==> src/rtl/reg_wb_pkg.sv <==
// Shared types for the register-file writeback arbiter: arbitration states,
// FIFO depth and the default buffered write request layout.
package reg_wb_pkg;
    typedef enum logic {
        PRIO_A  = 1'b0,
        FORCE_B = 1'b1
    } arb_state_t;

    localparam int WB_FIFO_DEPTH = 2;
    localparam int WB_AW         = 5;
    localparam int WB_DW         = 32;

    typedef struct packed {
        logic [WB_AW-1:0] addr;
        logic [WB_DW-1:0] data;
    } wb_req_t;
endpackage

==> src/rtl/wb_fifo.sv <==
// Two-entry FIFO for buffered mul/div writebacks; exposes every slot and its
// occupancy so the top level can compare pending destinations for hazards.
module wb_fifo
    import reg_wb_pkg::*;
#(
    parameter type req_t = wb_req_t
) (
    input  logic                           clk,
    input  logic                           rst,
    input  logic                           push,
    input  logic                           pop,
    input  req_t                           push_req,
    output req_t                           head,
    output logic [1:0]                     count,
    output req_t [WB_FIFO_DEPTH-1:0]       entries,
    output logic [WB_FIFO_DEPTH-1:0]       entry_valid
);
    req_t [WB_FIFO_DEPTH-1:0] mem_r;
    logic                     rd_ptr_r;
    logic                     wr_ptr_r;
    logic [1:0]               count_r;
    logic                     do_push_s;
    logic                     do_pop_s;

    assign do_push_s = push && (count_r != 2'd2);
    assign do_pop_s  = pop && (count_r != 2'd0);
    assign head      = mem_r[rd_ptr_r];
    assign count     = count_r;
    assign entries   = mem_r;

    // Slot occupancy: the read slot holds the head, the other slot is live only when full.
    always_comb begin
        entry_valid            = {WB_FIFO_DEPTH{1'b0}};
        entry_valid[rd_ptr_r]  = (count_r != 2'd0);
        entry_valid[~rd_ptr_r] = (count_r == 2'd2);
    end

    // Storage, pointers and occupancy count.
    always_ff @(posedge clk or posedge rst) begin
        if (rst) begin
            mem_r    <= '0;
            rd_ptr_r <= 1'b0;
            wr_ptr_r <= 1'b0;
            count_r  <= 2'd0;
        end else begin
            if (do_push_s) begin
                mem_r[wr_ptr_r] <= push_req;
                wr_ptr_r        <= ~wr_ptr_r;
            end
            if (do_pop_s) begin
                rd_ptr_r <= ~rd_ptr_r;
            end
            case ({do_push_s, do_pop_s})
                2'b10:   count_r <= count_r + 2'd1;
                2'b01:   count_r <= count_r - 2'd1;
                default: count_r <= count_r;
            endcase
        end
    end
endmodule

==> src/rtl/reg_wb_arbiter.sv <==
// Arbitrates the register file write port between pipeline writeback (A) and
// the buffered mul/div unit (B), bounding B starvation and flagging read hazards.
module reg_wb_arbiter
    import reg_wb_pkg::*;
#(
    parameter int REG_FILE_ADDR_WIDTH = 5,
    parameter int DATA_WIDTH          = 32,
    parameter int STARVE_LIMIT        = 4
) (
    input  logic                           clk,
    input  logic                           rst,
    input  logic                           a_valid,
    input  logic [REG_FILE_ADDR_WIDTH-1:0] a_addr,
    input  logic [DATA_WIDTH-1:0]          a_data,
    output logic                           a_ready,
    input  logic                           b_valid,
    input  logic [REG_FILE_ADDR_WIDTH-1:0] b_addr,
    input  logic [DATA_WIDTH-1:0]          b_data,
    output logic                           b_ready,
    input  logic [REG_FILE_ADDR_WIDTH-1:0] q_ad1,
    input  logic [REG_FILE_ADDR_WIDTH-1:0] q_ad2,
    output logic                           hazard,
    output logic                           we3,
    output logic [REG_FILE_ADDR_WIDTH-1:0] ad3,
    output logic [DATA_WIDTH-1:0]          wd3
);
    localparam int AW = REG_FILE_ADDR_WIDTH;
    localparam int DW = DATA_WIDTH;
    localparam int CW = (STARVE_LIMIT < 2) ? 1 : $clog2(STARVE_LIMIT + 1);

    typedef struct packed {
        logic [AW-1:0] addr;
        logic [DW-1:0] data;
    } req_t;

    arb_state_t                state_r;
    logic [CW-1:0]             starve_cnt_r;
    logic                      a_nz_s;
    logic                      b_nz_s;
    logic                      fifo_empty_s;
    logic                      grant_a_s;
    logic                      pop_s;
    logic                      push_s;
    req_t                      push_req_s;
    req_t                      head_s;
    logic [1:0]                count_s;
    req_t [WB_FIFO_DEPTH-1:0]  entries_s;
    logic [WB_FIFO_DEPTH-1:0]  entry_valid_s;

    function automatic logic addr_match(input logic [AW-1:0] q, input logic [AW-1:0] a);
        return (q != {AW{1'b0}}) && (q == a);
    endfunction

    assign a_nz_s       = a_valid && (a_addr != {AW{1'b0}});
    assign b_nz_s       = b_valid && (b_addr != {AW{1'b0}});
    assign fifo_empty_s = (count_s == 2'd0);
    assign b_ready      = (count_s != 2'd2);
    assign push_s       = b_valid && b_ready && b_nz_s;
    assign push_req_s   = '{addr: b_addr, data: b_data};

    wb_fifo #(.req_t(req_t)) u_fifo (
        .clk         (clk),
        .rst         (rst),
        .push        (push_s),
        .pop         (pop_s),
        .push_req    (push_req_s),
        .head        (head_s),
        .count       (count_s),
        .entries     (entries_s),
        .entry_valid (entry_valid_s)
    );

    // Grant selection; x0 requests are acknowledged but never granted.
    always_comb begin
        grant_a_s = 1'b0;
        pop_s     = 1'b0;
        a_ready   = 1'b1;
        case (state_r)
            PRIO_A: begin
                grant_a_s = a_nz_s;
                pop_s     = !a_nz_s && !fifo_empty_s;
                a_ready   = 1'b1;
            end
            FORCE_B: begin
                grant_a_s = 1'b0;
                pop_s     = !fifo_empty_s;
                a_ready   = !a_nz_s;
            end
            default: begin
                grant_a_s = 1'b0;
                pop_s     = 1'b0;
                a_ready   = 1'b0;
            end
        endcase
    end

    // Read-after-write hazard against buffered entries and the write in flight.
    always_comb begin
        hazard = 1'b0;
        for (int i = 0; i < WB_FIFO_DEPTH; i++) begin
            if (entry_valid_s[i] &&
                (addr_match(q_ad1, entries_s[i].addr) || addr_match(q_ad2, entries_s[i].addr))) begin
                hazard = 1'b1;
            end else begin
                hazard = hazard;
            end
        end
        if (we3 && (addr_match(q_ad1, ad3) || addr_match(q_ad2, ad3))) begin
            hazard = 1'b1;
        end else begin
            hazard = hazard;
        end
    end

    // Arbitration FSM, starvation counter and registered write port.
    always_ff @(posedge clk or posedge rst) begin
        if (rst) begin
            state_r      <= PRIO_A;
            starve_cnt_r <= {CW{1'b0}};
            we3          <= 1'b0;
            ad3          <= {AW{1'b0}};
            wd3          <= {DW{1'b0}};
        end else begin
            we3 <= grant_a_s || pop_s;
            if (grant_a_s) begin
                ad3 <= a_addr;
                wd3 <= a_data;
            end else if (pop_s) begin
                ad3 <= head_s.addr;
                wd3 <= head_s.data;
            end
            case (state_r)
                PRIO_A: begin
                    if (grant_a_s && !fifo_empty_s) begin
                        starve_cnt_r <= starve_cnt_r + CW'(1);
                        if (starve_cnt_r == CW'(STARVE_LIMIT - 1)) begin
                            state_r <= FORCE_B;
                        end
                    end else if (fifo_empty_s || pop_s) begin
                        starve_cnt_r <= {CW{1'b0}};
                    end
                end
                FORCE_B: begin
                    state_r      <= PRIO_A;
                    starve_cnt_r <= {CW{1'b0}};
                end
                default: begin
                    state_r      <= PRIO_A;
                    starve_cnt_r <= {CW{1'b0}};
                end
            endcase
        end
    end
endmodule

==> config.mk <==
export PLATFORM = ihp-sg13g2
export DESIGN_NAME = reg_wb_arbiter
export DESIGN_NICKNAME = d
export VERILOG_FILES = /design/src/rtl/reg_wb_pkg.sv /design/src/rtl/wb_fifo.sv /design/src/rtl/reg_wb_arbiter.sv
export SDC_FILE = /design/constraint.sdc
export NUM_CORES = 1
export LEC_CHECK = 0
export BUFFER_PORTS_ARGS = -buffer_cell sg13g2_buf_2
export CAP_MARGIN = 10
export CORE_ASPECT_RATIO = 2
export CORE_MARGIN = 24
export CORE_UTILIZATION = 60
export DETAILED_ROUTE_END_ITERATION = 8
export PLACE_DENSITY = 0.89
export SETUP_SLACK_MARGIN = 0.2
export SYNTH_ARGS = -nofsm -noshare
export SYNTH_HDL_FRONTEND = slang
export SYNTH_HIERARCHICAL = 1
export SYNTH_SLANG_ARGS = --single-unit
export TNS_END_PERCENT = 50
==> constraint.sdc <==
create_clock -name clk -period 3.4 [get_ports clk]
set_input_delay 0.68 -clock clk [delete_from_list [all_inputs] [get_ports clk]]
set_output_delay 0.68 -clock clk [all_outputs]
set_load 0.01 [all_outputs]
==> results of run 1 <==
[registers in the layout (all words and copies together), names as in the netlist]
register and count:
wd3 32, state_r 1, u_fifo/count 2, ad3 5, starve_cnt_r 3, u_fifo/rd_ptr_r 1, we3 1, u_fifo/wr_ptr_r 1
u_fifo/entries 74
[how the worst max path moves through the flow]
| stage | to | slack (ps) | cells past startpoint |
|---|---|---|---|
| after floorplan | u_fifo/count[0] | 1160 | 1 |
| after global placement | u_fifo/entries[26] | 1250 | 8 |
| after detailed placement | u_fifo/entries[23] | 1200 | 8 |
| after CTS | hazard | 1240 | 7 |
| after global routing | hazard | 1140 | 7 |
| final | hazard | 1220 | 7 |
[cells by family after synthesis]
logic type,Yosys count,share of synthesized area [%]
compound gates,87,7.49
xor+xnor,33,4.52
buf+inv,36,3.87
flops,120,55.5
mux,111,19.0
simple gates,117,9.58
[metrics by stage]
stage          util, %  total power, W
2_1_floorplan        -         0.00435
3_3_place_gp      68.0         0.00476
3_5_place_dp      68.0         0.00484
4_1_cts           76.9         0.00685
5_1_grt           76.9         0.00712
6_report          76.9         0.00684
[metal layers]
layer | part of all wire (%) | vias to the layer above | global-route usage, %
Metal4 | 6.7 | 2 | 0.931
Metal1 | - | 2281 | -
Metal2 | 58 | 2169 | 29.4
Metal5 | 0.029 | - | 0
Metal3 | 36 | 227 | 11.8
[critical path, stage by stage]
cell,delay (ps)
buf_2,80
nor4_1,150
nor2b_1,190
nor4_1,100
o21ai_1,100
nand3_1,90
buf_2,100
[cell type report]
| class | count | area, sq um | area share, % |
|---|---|---|---|
| sequential | 120 | 5880 | 44.1 |
| inverter | 5 | 27.2 | 0.204 |
| clock buffer | 49 | 1500 | 11.3 |
| multi-input combinational | 348 | 4300 | 32.2 |
| timing repair buffer | 186 | 1580 | 11.9 |
| clock inverter | 8 | 43.5 | 0.327 |
[placed cells by master, fill, tap and decap left out]
cell and count:
and3_1 2, nor4_1 10, a21oi_1 40, inv_1 13, o21ai_1 46, nand2_1 41, dfrbpq_1 120, nor2_1 4
a21o_1 1, nand2b_1 4, and2_1 1, nor3_1 3, buf_2 128, xnor2_1 20, nand3b_1 1, xor2_1 13
or2_1 1, or4_1 1, nand3_1 8, nor2b_1 41, mux2_1 111, buf_16 16, buf_8 33, buf_1 58
[where the power goes]
group / switching [W] / total [W] / internal [W]
logic: 0.000774 / 0.00177 / 0.00100
registers: 0.000321 / 0.00312 / 0.00280
clock network: 0.000546 / 0.00194 / 0.00140
==> results by stage, run 1 <==
Outcome:
- The run finished, with violations left.
- The checks that failed: max-fanout violations.

Setup path:
- The endpoint class of the critical path is an output port.
- The capture point of the worst reg-to-reg path is u_fifo/entries[23].
- The startpoint-to-endpoint class of the critical path is input port to output port.
- The kind of start point of the critical path is an input port.
- The critical path starts at q_ad2[1].
- The worst register-to-register path begins at u_fifo/count[0].
- The critical-path maximum fanout is 4.
- The register-to-register setup slack is approximately 1600 ps.
- The required time of the critical path is approximately 2700 ps.
- Counting cells, the worst reg-to-reg path comes to 7.
- Data arrives at the worst endpoint at roughly 1500 ps.

Floorplan:
- The standard-cell row count is 49.
- The floorplan step set the die height to roughly 240 microns.
- After floorplanning, the core was sized to cover 17,300 sq um.
- The floorplan step set the die width to between 100 and 150 microns.
- During tapcell insertion the tool placed 0 well taps.
- The number of ports placed on the die boundary is 129.
- The die footprint is 33,500 sq um.
- The effective utilization at floorplan is roughly three fifths.

STA:
- Timing would allow up to about 460 MHz.
- The max-slew violation total from the final report is 0.
- The minimum clock period is 2180 ps.
- Measured against its own limit, the worst slew margin works out to approximately 86%.
- The total count of hold-check failures in the final report is 0.
- The transition time at the pin with the least slew margin is 341 ps.
- Across the routed clock network, the largest skew measured is 8.99 ps.
- The post-route worst hold slack is about 300 ps.
- The number of max-fanout violations in the final report was 1.
- The post-route worst setup slack is ~1200 ps.
- Setup repair after global routing left no endpoint under its margin.
- The final setup violation count is 0.
- In the finished design, the share of the clock period the worst path needs comes to roughly 64%.
- The setup TNS is 0 ps.

Synthesis:
- The gate count after technology mapping is approximately 500.
- The net count of the mapped netlist is a little under 600.
- Averaged over all synthesized cells, the footprint is ~21 sq um.
- The Yosys step of the flow raised 4 warnings.
- The synthesized design contains 120 register bits.
- The cell type contributing the most total cell area after synthesis is dfrbpq_1.
- Sequential elements use ~56% of the synthesized area.
- The cell with the most instances after synthesis is dfrbpq_1.
- The synthesized netlist occupies a cell area of roughly 11,000 sq um.
- In the synthesized netlist, the cells that appear most often are dfrbpq_1 (120), mux2_1 (111), o21ai_1 (46).
- In this run, distinct cell masters in the synthesized netlist total 24.
- The most used flip-flop cell after synthesis is dfrbpq_1.
- Ranked by total cell area, the synthesized netlist is headed by dfrbpq_1 (56%), mux2_1 (19%), o21ai_1 (3.9%).
- The area fraction of the dominant cell type after synthesis is 55.5%.

Clocking:
- In this run, post-CTS hold repair placed 0 buffers.
- The number of H-tree levels is 5.
- CTS saw 120 sinks.
- The clock-pin slew on the worst setup and hold paths is 20 ps.
- The clock passes through at most 3 buffers.
- The later pin in the worst-skew pair is clocked with a latency of about 360 ps.
- After clock tree synthesis, the repair step resized 0 gates.
- The number of clock buffers inserted by TritonCTS is 49.
- The tree is rooted in a buf_8.
- The post-CTS setup repair buffer count is 0.
- The clock tree from TritonCTS is done.

Hold path:
- The worst min-delay path category is flip-flop to flip-flop.
- Counting instances, the worst hold path has a depth of 1.
- For hold timing, the worst endpoint is starve_cnt_r[0].
- In this run the most critical hold path is launched from starve_cnt_r[0].

Route:
- The initial detailed-routing violation count is between 400 and 500.
- Before antenna repair, the detailed router went through 4 iterations.
- Using the TritonRoute via totals, the vias-per-cell ratio works out to 6.53.
- The detailed router put a total of ~14,000 microns of wire on Metal2.
- For this run, design rule violations remaining after detail routing come to 0.
- The routed length per instance is ~34 microns.
- The aggregate routed wire length is about 24,000 microns.
- Once detail routing completed, the nets flagged for antenna violations numbered 0.
- The routed length on Metal4 is roughly 1600 microns.
- For this block, the via count after detailed routing is 4,679.
- The routed wire length on Metal3 is ~8500 microns.

Final layout:
- The count of placed standard cells in the final layout, fillers left out is 716.
- After routing the design area is between 10,000 and 15,000 sq um.
- The area growth from synthesis to layout is 25.9%.
- The net count of the finished layout is 798.
- The number of antenna diodes in the final layout is 0.
- The fraction of layout cells with a size suffix above 1 is between 20% and 30%.
- Fill cells in the final layout number about 640.

Placement:
- Detailed placement finished with a half-perimeter wire length of 18,000 microns.
- The final estimated routing congestion in global placement is 0.595.
- The cell total after placement is about 660.
- The post-placement worst setup slack is roughly 1200 ps.
- The instance area at placement is between 10,000 and 15,000 sq um.
- The count of buffers added on input and output ports is roughly 130.

Pwr:
- VDD sags by at most 5310 uV.
- The power density over cell area is 513 nW/um^2.
- In this run the static leakage power is approximately 380 nW.

Run:
- The max capacitance violation total is 0.

Global route:
- The largest net degree at the start of global routing is 17.
- The initial antenna violation count is 0.
- The total congestion overflow after global routing is 0.
- The via count of the first global-routing pass came to 4,628.
- The wire length of the first global-routing pass is roughly 36,000 microns.
- Global routing used between 10% and 20% of the available tracks.
Power figures use the tool's default switching activity.
==> inputs of run 2 (changes only) <==
--- a/config.mk
+++ b/config.mk
@@ -9,9 +9,9 @@
 export CAP_MARGIN = 10
 export CORE_ASPECT_RATIO = 2
 export CORE_MARGIN = 24
-export CORE_UTILIZATION = 60
+export CORE_UTILIZATION = 50
 export DETAILED_ROUTE_END_ITERATION = 8
-export PLACE_DENSITY = 0.89
+export PLACE_DENSITY = 0.79
 export SETUP_SLACK_MARGIN = 0.2
 export SYNTH_ARGS = -nofsm -noshare
 export SYNTH_HDL_FRONTEND = slang
==> constraint.sdc (replaced) <==
create_clock -name clk -period 1.8 [get_ports clk]
set_input_delay 0.36 -clock clk [delete_from_list [all_inputs] [get_ports clk]]
set_output_delay 0.36 -clock clk [all_outputs]
set_load 0.01 [all_outputs]
==> run 2 against run 1 <==
Compared with the run above:
- the flow still finishes with violations (max-fanout violations)
- final cell count is 2.8% higher
- critical endpoint unchanged
- global-route usage shrank 1.8 points
- cell area is 2.4% higher
- critical path depth shrank 1
- non-clock buffer count grew 20
- first-iteration DRC count decreased by 50%
- routed wire length shrank 6.0%
- highest routed layer is now Metal4
- die area rose by 14%
- clock skew decreased by 3.4 ps
==> results by stage, run 2 (synthesis results as in run 1) <==
Floorplan:
- The width of the die was 151 microns (+6.3%).
- The count of inserted tapcells is 0 (unchanged).
- The die footprint is 38,300 sq um (+14%).
- The standard-cell row count came to 53 (+8.2%).
- The die height was 254 microns (+7.6%).
- The effective utilization at floorplan is 51.5% (-9.6 points).
- The placeable core area is 20,600 sq um (+19%).
- The number of ports placed on the die boundary is 129 (unchanged).

Route:
- The aggregate routed wire length came to 22,600 microns (-6.0%).
- The wire length on Metal2 is 13,100 microns (-6.0%).
- The detailed-route via count came to 4,431 (-5.3%).
- The routed length per instance was 30.7 microns (-8.5%).
- The routed wire length on Metal3 came to 9070 microns (+6.1%).
- The via density per instance came to 6.02 (-7.9%).
- The number of remaining DRC errors came to 0 (unchanged).
- The post-route antenna net violation count came to 0 (unchanged).
- The routed length on Metal4 came to 483 microns (-70%).
- The initial detailed-routing violation count is 228 (-50%).
- The first-pass iteration count of the detailed router is 4 (unchanged).

Setup path:
- The setup path with the least slack is of type flip-flop to output port.
- The worst setup path is launched from a flip-flop.
- The worst reg2reg path depth is 5 (-2).
- The required time of the critical path came to 1440 ps (-1280 ps).
- The critical-path maximum fanout is 4 (unchanged).
- The data arrival time at the worst-slack endpoint was 1200 ps (-300 ps).
- The endpoint class of the critical path is an output port.

Clocking:
- The count of hold-fix buffers inserted at cts is 0 (unchanged).
- The root buffer cell chosen for the clock tree is buf_8.
- The number of clock buffers inserted by TritonCTS is 49 (unchanged).
- The buffer levels on the longest clock path is 3 (unchanged).
- The worst-skew pair later-pin latency is 360 ps (about the same).
- The number of sinks handled by clock tree synthesis is 120 (unchanged).
- TritonCTS built the clock tree.
- The number of H-tree levels came to 5 (unchanged).
- The clock-pin slew on the worst setup and hold paths was 20 ps (about the same).

Global route:
- The initial antenna violation count is 0 (unchanged).
- The wire length of the first global-routing pass is 34,400 microns (-3.6%).
- The total congestion overflow after global routing is 0 (unchanged).
- The largest net degree at the start of global routing is 17 (unchanged).
- The total routing resource utilization after global routing came to 8.16% (-1.8 points).
- The via count of the first global-routing pass is 4,729 (+2.2%).

Pwr:
- The power density over cell area is 952 nW/um^2 (+86%).
- The total power is 0.0130 W (+90%).
- The net switching power is 0.00304 W (+85%).
- The part of the power in combinational logic is 26.5% (+0.6 points).
- The total internal power was 0.00996 W (+92%).
- The maximum ir drop on the vdd rail came to 20,900 uV (+290%).
- The fraction of power spent switching nets is 23.4% (-0.61 points).
- The part of the power in registers is 45.2% (-0.5 points).
- The static power due to leakage is 548 nW (+45%).
- The share of total power in the clock network is 28.3% (about the same).

Final layout:
- The growth of design area from synthesis to finish is 29.0%.
- The number of diodes added for antenna fixing was 0 (unchanged).
- The most frequent standard cell in the layout excluding fill and tap cells is buf_2.
- The core utilization of the finished layout is 66.4% (-11 points).
- The count of placed standard cells in the final layout, fillers left out is 736 (+2.8%).
- The fraction of layout cells with a size suffix above 1 is 28.7% (+3.9 points).
- The final standard cell area without fillers was 13,700 sq um (+2.4%).
- The number of flip-flops in the largest register came to 74 (unchanged).
- The net count of the finished layout came to 818 (+2.5%).
- The top cell types in the final layout, fill and taps aside, are buf_2 (135), mux2_1 (111), dfrbpq_1 (106), buf_1 (63), o21ai_1 (46).

STA:
- The final period utilization is between 80 and 90%.
- The fmax is between 600 and 700 MHz.
- Setup repair after global routing could not meet its margin everywhere.
- The minimum clock period is between 1500 and 2000 ps.
- The total count of hold-check failures in the final report came to 0 (unchanged).
- The number of max-fanout violations in the final report was 1 (unchanged).
- The clock tree skew after final layout is 5.58 ps (-3.41 ps).
- The final setup violation count is 0 (unchanged).
- The headroom to the max-slew limit was 89.2% (+2.8 points).
- The max-slew violation total from the final report is 0 (unchanged).
- The transition time at the pin with the least slew margin is 270 ps (-70.6 ps).
- The setup TNS is 0 ps (unchanged).

Outcome:
- The flow ran to the end, but the final reports show violations.
- The checks that failed: max-fanout violations.

Placement:
- The total of buffers placed on input and output ports is 128 (unchanged).
- The HPWL after detailed placement came to 17,600 microns (-1.9%).
- The cell total after placement is 671 (+1.8%).
- The instance area at placement is 12,000 sq um (+1.6%).
- The final estimated routing congestion in global placement is 0.561 (-5.7%).

Hold path:
- The worst min-delay path category is input port to flip-flop.
- The worst hold path cell count is 3 (+2).

Run:
- The max capacitance violation total is 0 (unchanged).
-- run 2: worst max-delay path, cell delays in order, from the launching register on --
cell	delay (ps)
dfrbpq_2	230
xnor2_1	110
nand3_1	100
nor4_2	170
o21ai_1	90
nand3_1	50
buf_2	90
-- run 2: cell type report --
type,count,area (sq um)
clock inverters,8,43.5
repair buffers,206,1840
inverters,5,29.0
fillers,963,6920
flip-flops and latches,120,5900
multi-input cells,348,4340
clock buffers,49,1500
-- run 2: power groups by stage --
stage	Sequential (W)	Clock, W	Combinational [W]
floorplan	0.00573	0	0.00247
finish	0.00588	0.00368	0.00344
global route	0.00599	0.00385	0.00376
CTS	0.00588	0.00370	0.00338
detailed placement	0.00589	0	0.00333
global placement	0.00584	0	0.00324
-- run 2: metal layers --
layer | track usage [%] | share of wire, % | up-vias
Metal3 | 11.4 | 40 | 93
Metal4 | 0.221 | 2.1 | 0
Metal2 | 22.0 | 58 | 2026
Metal5 | 0 | 0 | -
Metal1 | - | - | 2312
-- run 2: final timing paths --
path | startpoint | to | slack [ps]
worst max-delay path | ad3[4] | hazard | 240
worst min-delay path | a_data[7] | wd3[7] | 160
worst max register to register | u_fifo/count[1] | u_fifo/entries[41] | 390
worst min register to register | starve_cnt_r[2] | state_r | 280
max in group asynchronous | rst | u_fifo/entries[62] | 1000
min in group asynchronous | rst | u_fifo/entries[15] | 270
-- run 2: what timing repair did --
item                       CTS  global route
setup endpoints to repair    1             1
setup buffers                0             8
pin swaps                    0             6
gates resized for setup      5            15
-- run 2: through the flow --
stage | hold WS [ps] | worst slack [ps]
CTS | 140 | 205
finish | 162 | 239
global placement | 265 | 232
detailed placement | 280 | 213
global route | 130 | 162
floorplan | 252 | 363
==> inputs of run 3 (changes only) <==
--- a/config.mk
+++ b/config.mk
@@ -11,6 +11,7 @@
 export CORE_MARGIN = 24
 export CORE_UTILIZATION = 50
 export DETAILED_ROUTE_END_ITERATION = 8
+export MAX_ROUTING_LAYER = Metal4
 export PLACE_DENSITY = 0.79
 export SETUP_SLACK_MARGIN = 0.2
 export SYNTH_ARGS = -nofsm -noshare
==> run 3 against run 2 <==
Compared with the run above:
- the flow still finishes with violations (max-fanout violations)
- via count is 0.27% higher
- clock skew hardly changed
- utilization hardly changed
- global-route usage is 3.1 points higher
- clock power hardly changed
- setup slack worse by 1.4 ps
- clock-buffer cell count stayed put
- maximum frequency hardly changed
- critical path depth is 1 higher
- critical endpoint unchanged
- largest power group unchanged
==> results by stage, run 3 (synthesis results as in run 1) <==
Final layout:
- The number of diodes added for antenna fixing is 0 (unchanged).
- The top cell types in the final layout, fill and taps aside, are buf_2 (135), mux2_1 (111), dfrbpq_1 (106), buf_1 (64), o21ai_1 (46).
- The net count of the finished layout was 819 (+0.12%).
- The most frequent standard cell in the layout excluding fill and tap cells is buf_2.
- The fraction of layout cells with a size suffix above 1 was 28.6% (-0.039 points).
- The number of flip-flops in the largest register is 74 (unchanged).
- The final standard cell area without fillers is 13,700 sq um (about the same).
- The growth of design area from synthesis to finish is 29.1% (about the same).
- The count of placed standard cells in the final layout, fillers left out came to 737 (+0.14%).

STA:
- The minimum clock period is 1560 ps (+1.38 ps).
- The post-route worst setup slack came to 238 ps (-1.38 ps).
- The fmax is 640 MHz (about the same).
- The setup TNS is 0 ps (unchanged).
- The total count of hold-check failures in the final report is 0 (unchanged).
- The max-slew violation total from the final report is 0 (unchanged).
- The final period utilization is 86.8% (about the same).
- The final setup violation count is 0 (unchanged).
- The transition time at the pin with the least slew margin came to 278 ps (+8.11 ps).
- The headroom to the max-slew limit came to 88.9% (-0.32 points).
- Setup repair after global routing could not meet its margin everywhere.
- The clock tree skew after final layout is 5.63 ps (+0.0526 ps).
- The number of max-fanout violations in the final report is 1 (unchanged).

Setup path:
- The kind of start point of the critical path is a flip-flop.
- The required time of the critical path came to 1440 ps (about the same).
- The cell repeated most along the worst path is nand3_1.
- The cell at the slowest stage of the critical path is dfrbpq_2.
- The data arrival time at the worst-slack endpoint is 1200 ps (about the same).
- The critical path goes through buf_8 -> xnor2_1 -> nand3_1 -> nor4_1 -> o21ai_1 -> nand3_1 -> buf_2.
- By startpoint and endpoint, the worst setup path is classified as flip-flop to output port.
- The total stage count of the critical path is 7 (+1).
- The critical path's largest stage delay is 200 ps (-30 ps).
- The critical-path maximum fanout was 3 (-1).
- The total buffers and inverters traversed by the critical path is 2 (+1).
- The worst reg2reg path depth was 5 (unchanged).
- The family of cells with the greatest summed delay on the critical path is simple AND/OR/NAND/NOR gates.
- STA classifies the critical path endpoint as an output port.

Floorplan:
- The standard-cell row count is 53 (unchanged).
- The effective utilization at floorplan is 51.5% (unchanged).
- The count of inserted tapcells was 0 (unchanged).
- The placeable core area is 20,600 sq um (unchanged).
- The die footprint is 38,300 sq um (unchanged).
- The number of ports placed on the die boundary came to 129 (unchanged).
- The width of the die was 151 microns (unchanged).
- The die height is 254 microns (unchanged).

Pwr:
- The net switching power is 0.00304 W (+0.18%).
- The total internal power is 0.00997 W (about the same).
- The maximum ir drop on the vdd rail is 20,900 uV (-0.19%).
- The power density over cell area came to 952 nW/um^2 (about the same).
- The total power is 0.0130 W (about the same).
- The fraction of power spent switching nets is 23.4% (+0.027 points).
- The share of total power in the clock network came to 28.3% (about the same).
- The part of the power in registers came to 45.2% (about the same).
- The static power due to leakage is 548 nW (about the same).
- The part of the power in combinational logic was 26.5% (about the same).

Clocking:
- TritonCTS built the clock tree.
- The number of sinks handled by clock tree synthesis came to 120 (unchanged).
- The worst-skew pair later-pin latency is 360 ps (about the same).
- The cell sitting at the root of the clock tree is a buf_8.
- The number of H-tree levels is 5 (unchanged).
- The number of clock buffers inserted by TritonCTS is 49 (unchanged).
- The buffer levels on the longest clock path is 3 (unchanged).
- The count of hold-fix buffers inserted at cts came to 0 (unchanged).
- The clock-pin slew on the worst setup and hold paths is 20 ps (about the same).

Global route:
- The total routing resource utilization after global routing came to 11.2% (+3.1 points).
- The initial antenna violation count is 0 (unchanged).
- The wire length of the first global-routing pass is 34,500 microns (+0.29%).
- The via count of the first global-routing pass is 4,755 (+0.55%).
- The largest net degree at the start of global routing was 17 (unchanged).
- The total congestion overflow after global routing is 0 (unchanged).

Placement:
- The cell total after placement is 671 (unchanged).
- The total of buffers placed on input and output ports came to 128 (unchanged).
- The post-placement worst setup slack is 213 ps (unchanged).
- The HPWL after detailed placement was 17,600 microns (unchanged).
- The final estimated routing congestion in global placement is 0.699 (+25%).
- The instance area at placement is 12,000 sq um (unchanged).

Route:
- The number of remaining DRC errors came to 0 (unchanged).
- The routed length per instance is 30.6 microns (-0.28%).
- The post-route antenna net violation count was 0 (unchanged).
- The via density per instance is 6.03 (+0.13%).
- The initial detailed-routing violation count came to 190 (-17%).
- The detailed-route via count was 4,443 (+0.27%).
- The aggregate routed wire length is 22,600 microns (-0.14%).
- The first-pass iteration count of the detailed router was 4 (unchanged).

Outcome:
- The final reports fail on max-fanout violations.
- The run finished, with violations left.

Run:
- The max capacitance violation total is 0 (unchanged).

Hold path:
- The worst min-delay path category is input port to flip-flop.
- The worst hold path cell count is 3 (unchanged).
[run 3: power groups by stage]
| stage | registers [W] | logic, W | clock network [W] |
|---|---|---|---|
| 3_3_place_gp | 0.00584 | 0.00324 | 0 |
| 2_1_floorplan | 0.00573 | 0.00247 | 0 |
| 3_5_place_dp | 0.00589 | 0.00333 | 0 |
| 6_report | 0.00588 | 0.00345 | 0.00368 |
| 4_1_cts | 0.00588 | 0.00338 | 0.00370 |
| 5_1_grt | 0.00599 | 0.00377 | 0.00385 |
[run 3: path summary, 6_finish.rpt]
check,slack [ps],endpoint,startpoint
min in group asynchronous,280,u_fifo/entries[15],rst
worst min-delay path,160,wd3[7],a_data[7]
max in group asynchronous,980,u_fifo/entries[66],rst
worst min register to register,290,state_r,starve_cnt_r[2]
worst max register to register,390,u_fifo/entries[41],u_fifo/count[1]
worst max-delay path,240,hazard,u_fifo/entries[73]
[run 3: routing by layer]
layer / GRT usage (%) / wire (microns)
Metal4: 0.221 / 498
Metal3: 11.4 / 9070
Metal2: 22.0 / 13000
Metal5: - / 0
[run 3: cell type report]
class | instances | area [sq um]
fillers | 961 | 6910
flip-flops and latches | 120 | 5900
multi-input cells | 348 | 4340
repair buffers | 207 | 1850
clock buffers | 49 | 1500
clock inverters | 8 | 43.5
inverters | 5 | 29.0
[run 3: repair_timing]
action                                 in CTS  in global routing
resized for setup                           5                 15
pin swaps                                   0                  6
endpoints found under the hold margin       0                  0
setup buffers                               0                  9
setup endpoints to repair                   1                  1
[run 3: per-stage QoR]
step / util, % / hold slack (ps)
finish: 66.4 / 161
global route: 66.4 / 132
CTS: 65.8 / 140
detailed placement: 58.2 / 280
global placement: 58.2 / 265
floorplan: - / 252
[run 3: worst register-to-register path, stage delays in order (launching register included)]
cell      delay, ps
dfrbpq_1        240
nand2b_1         90
and3_1          210
and3_1          270
buf_1           270
mux2_1          220
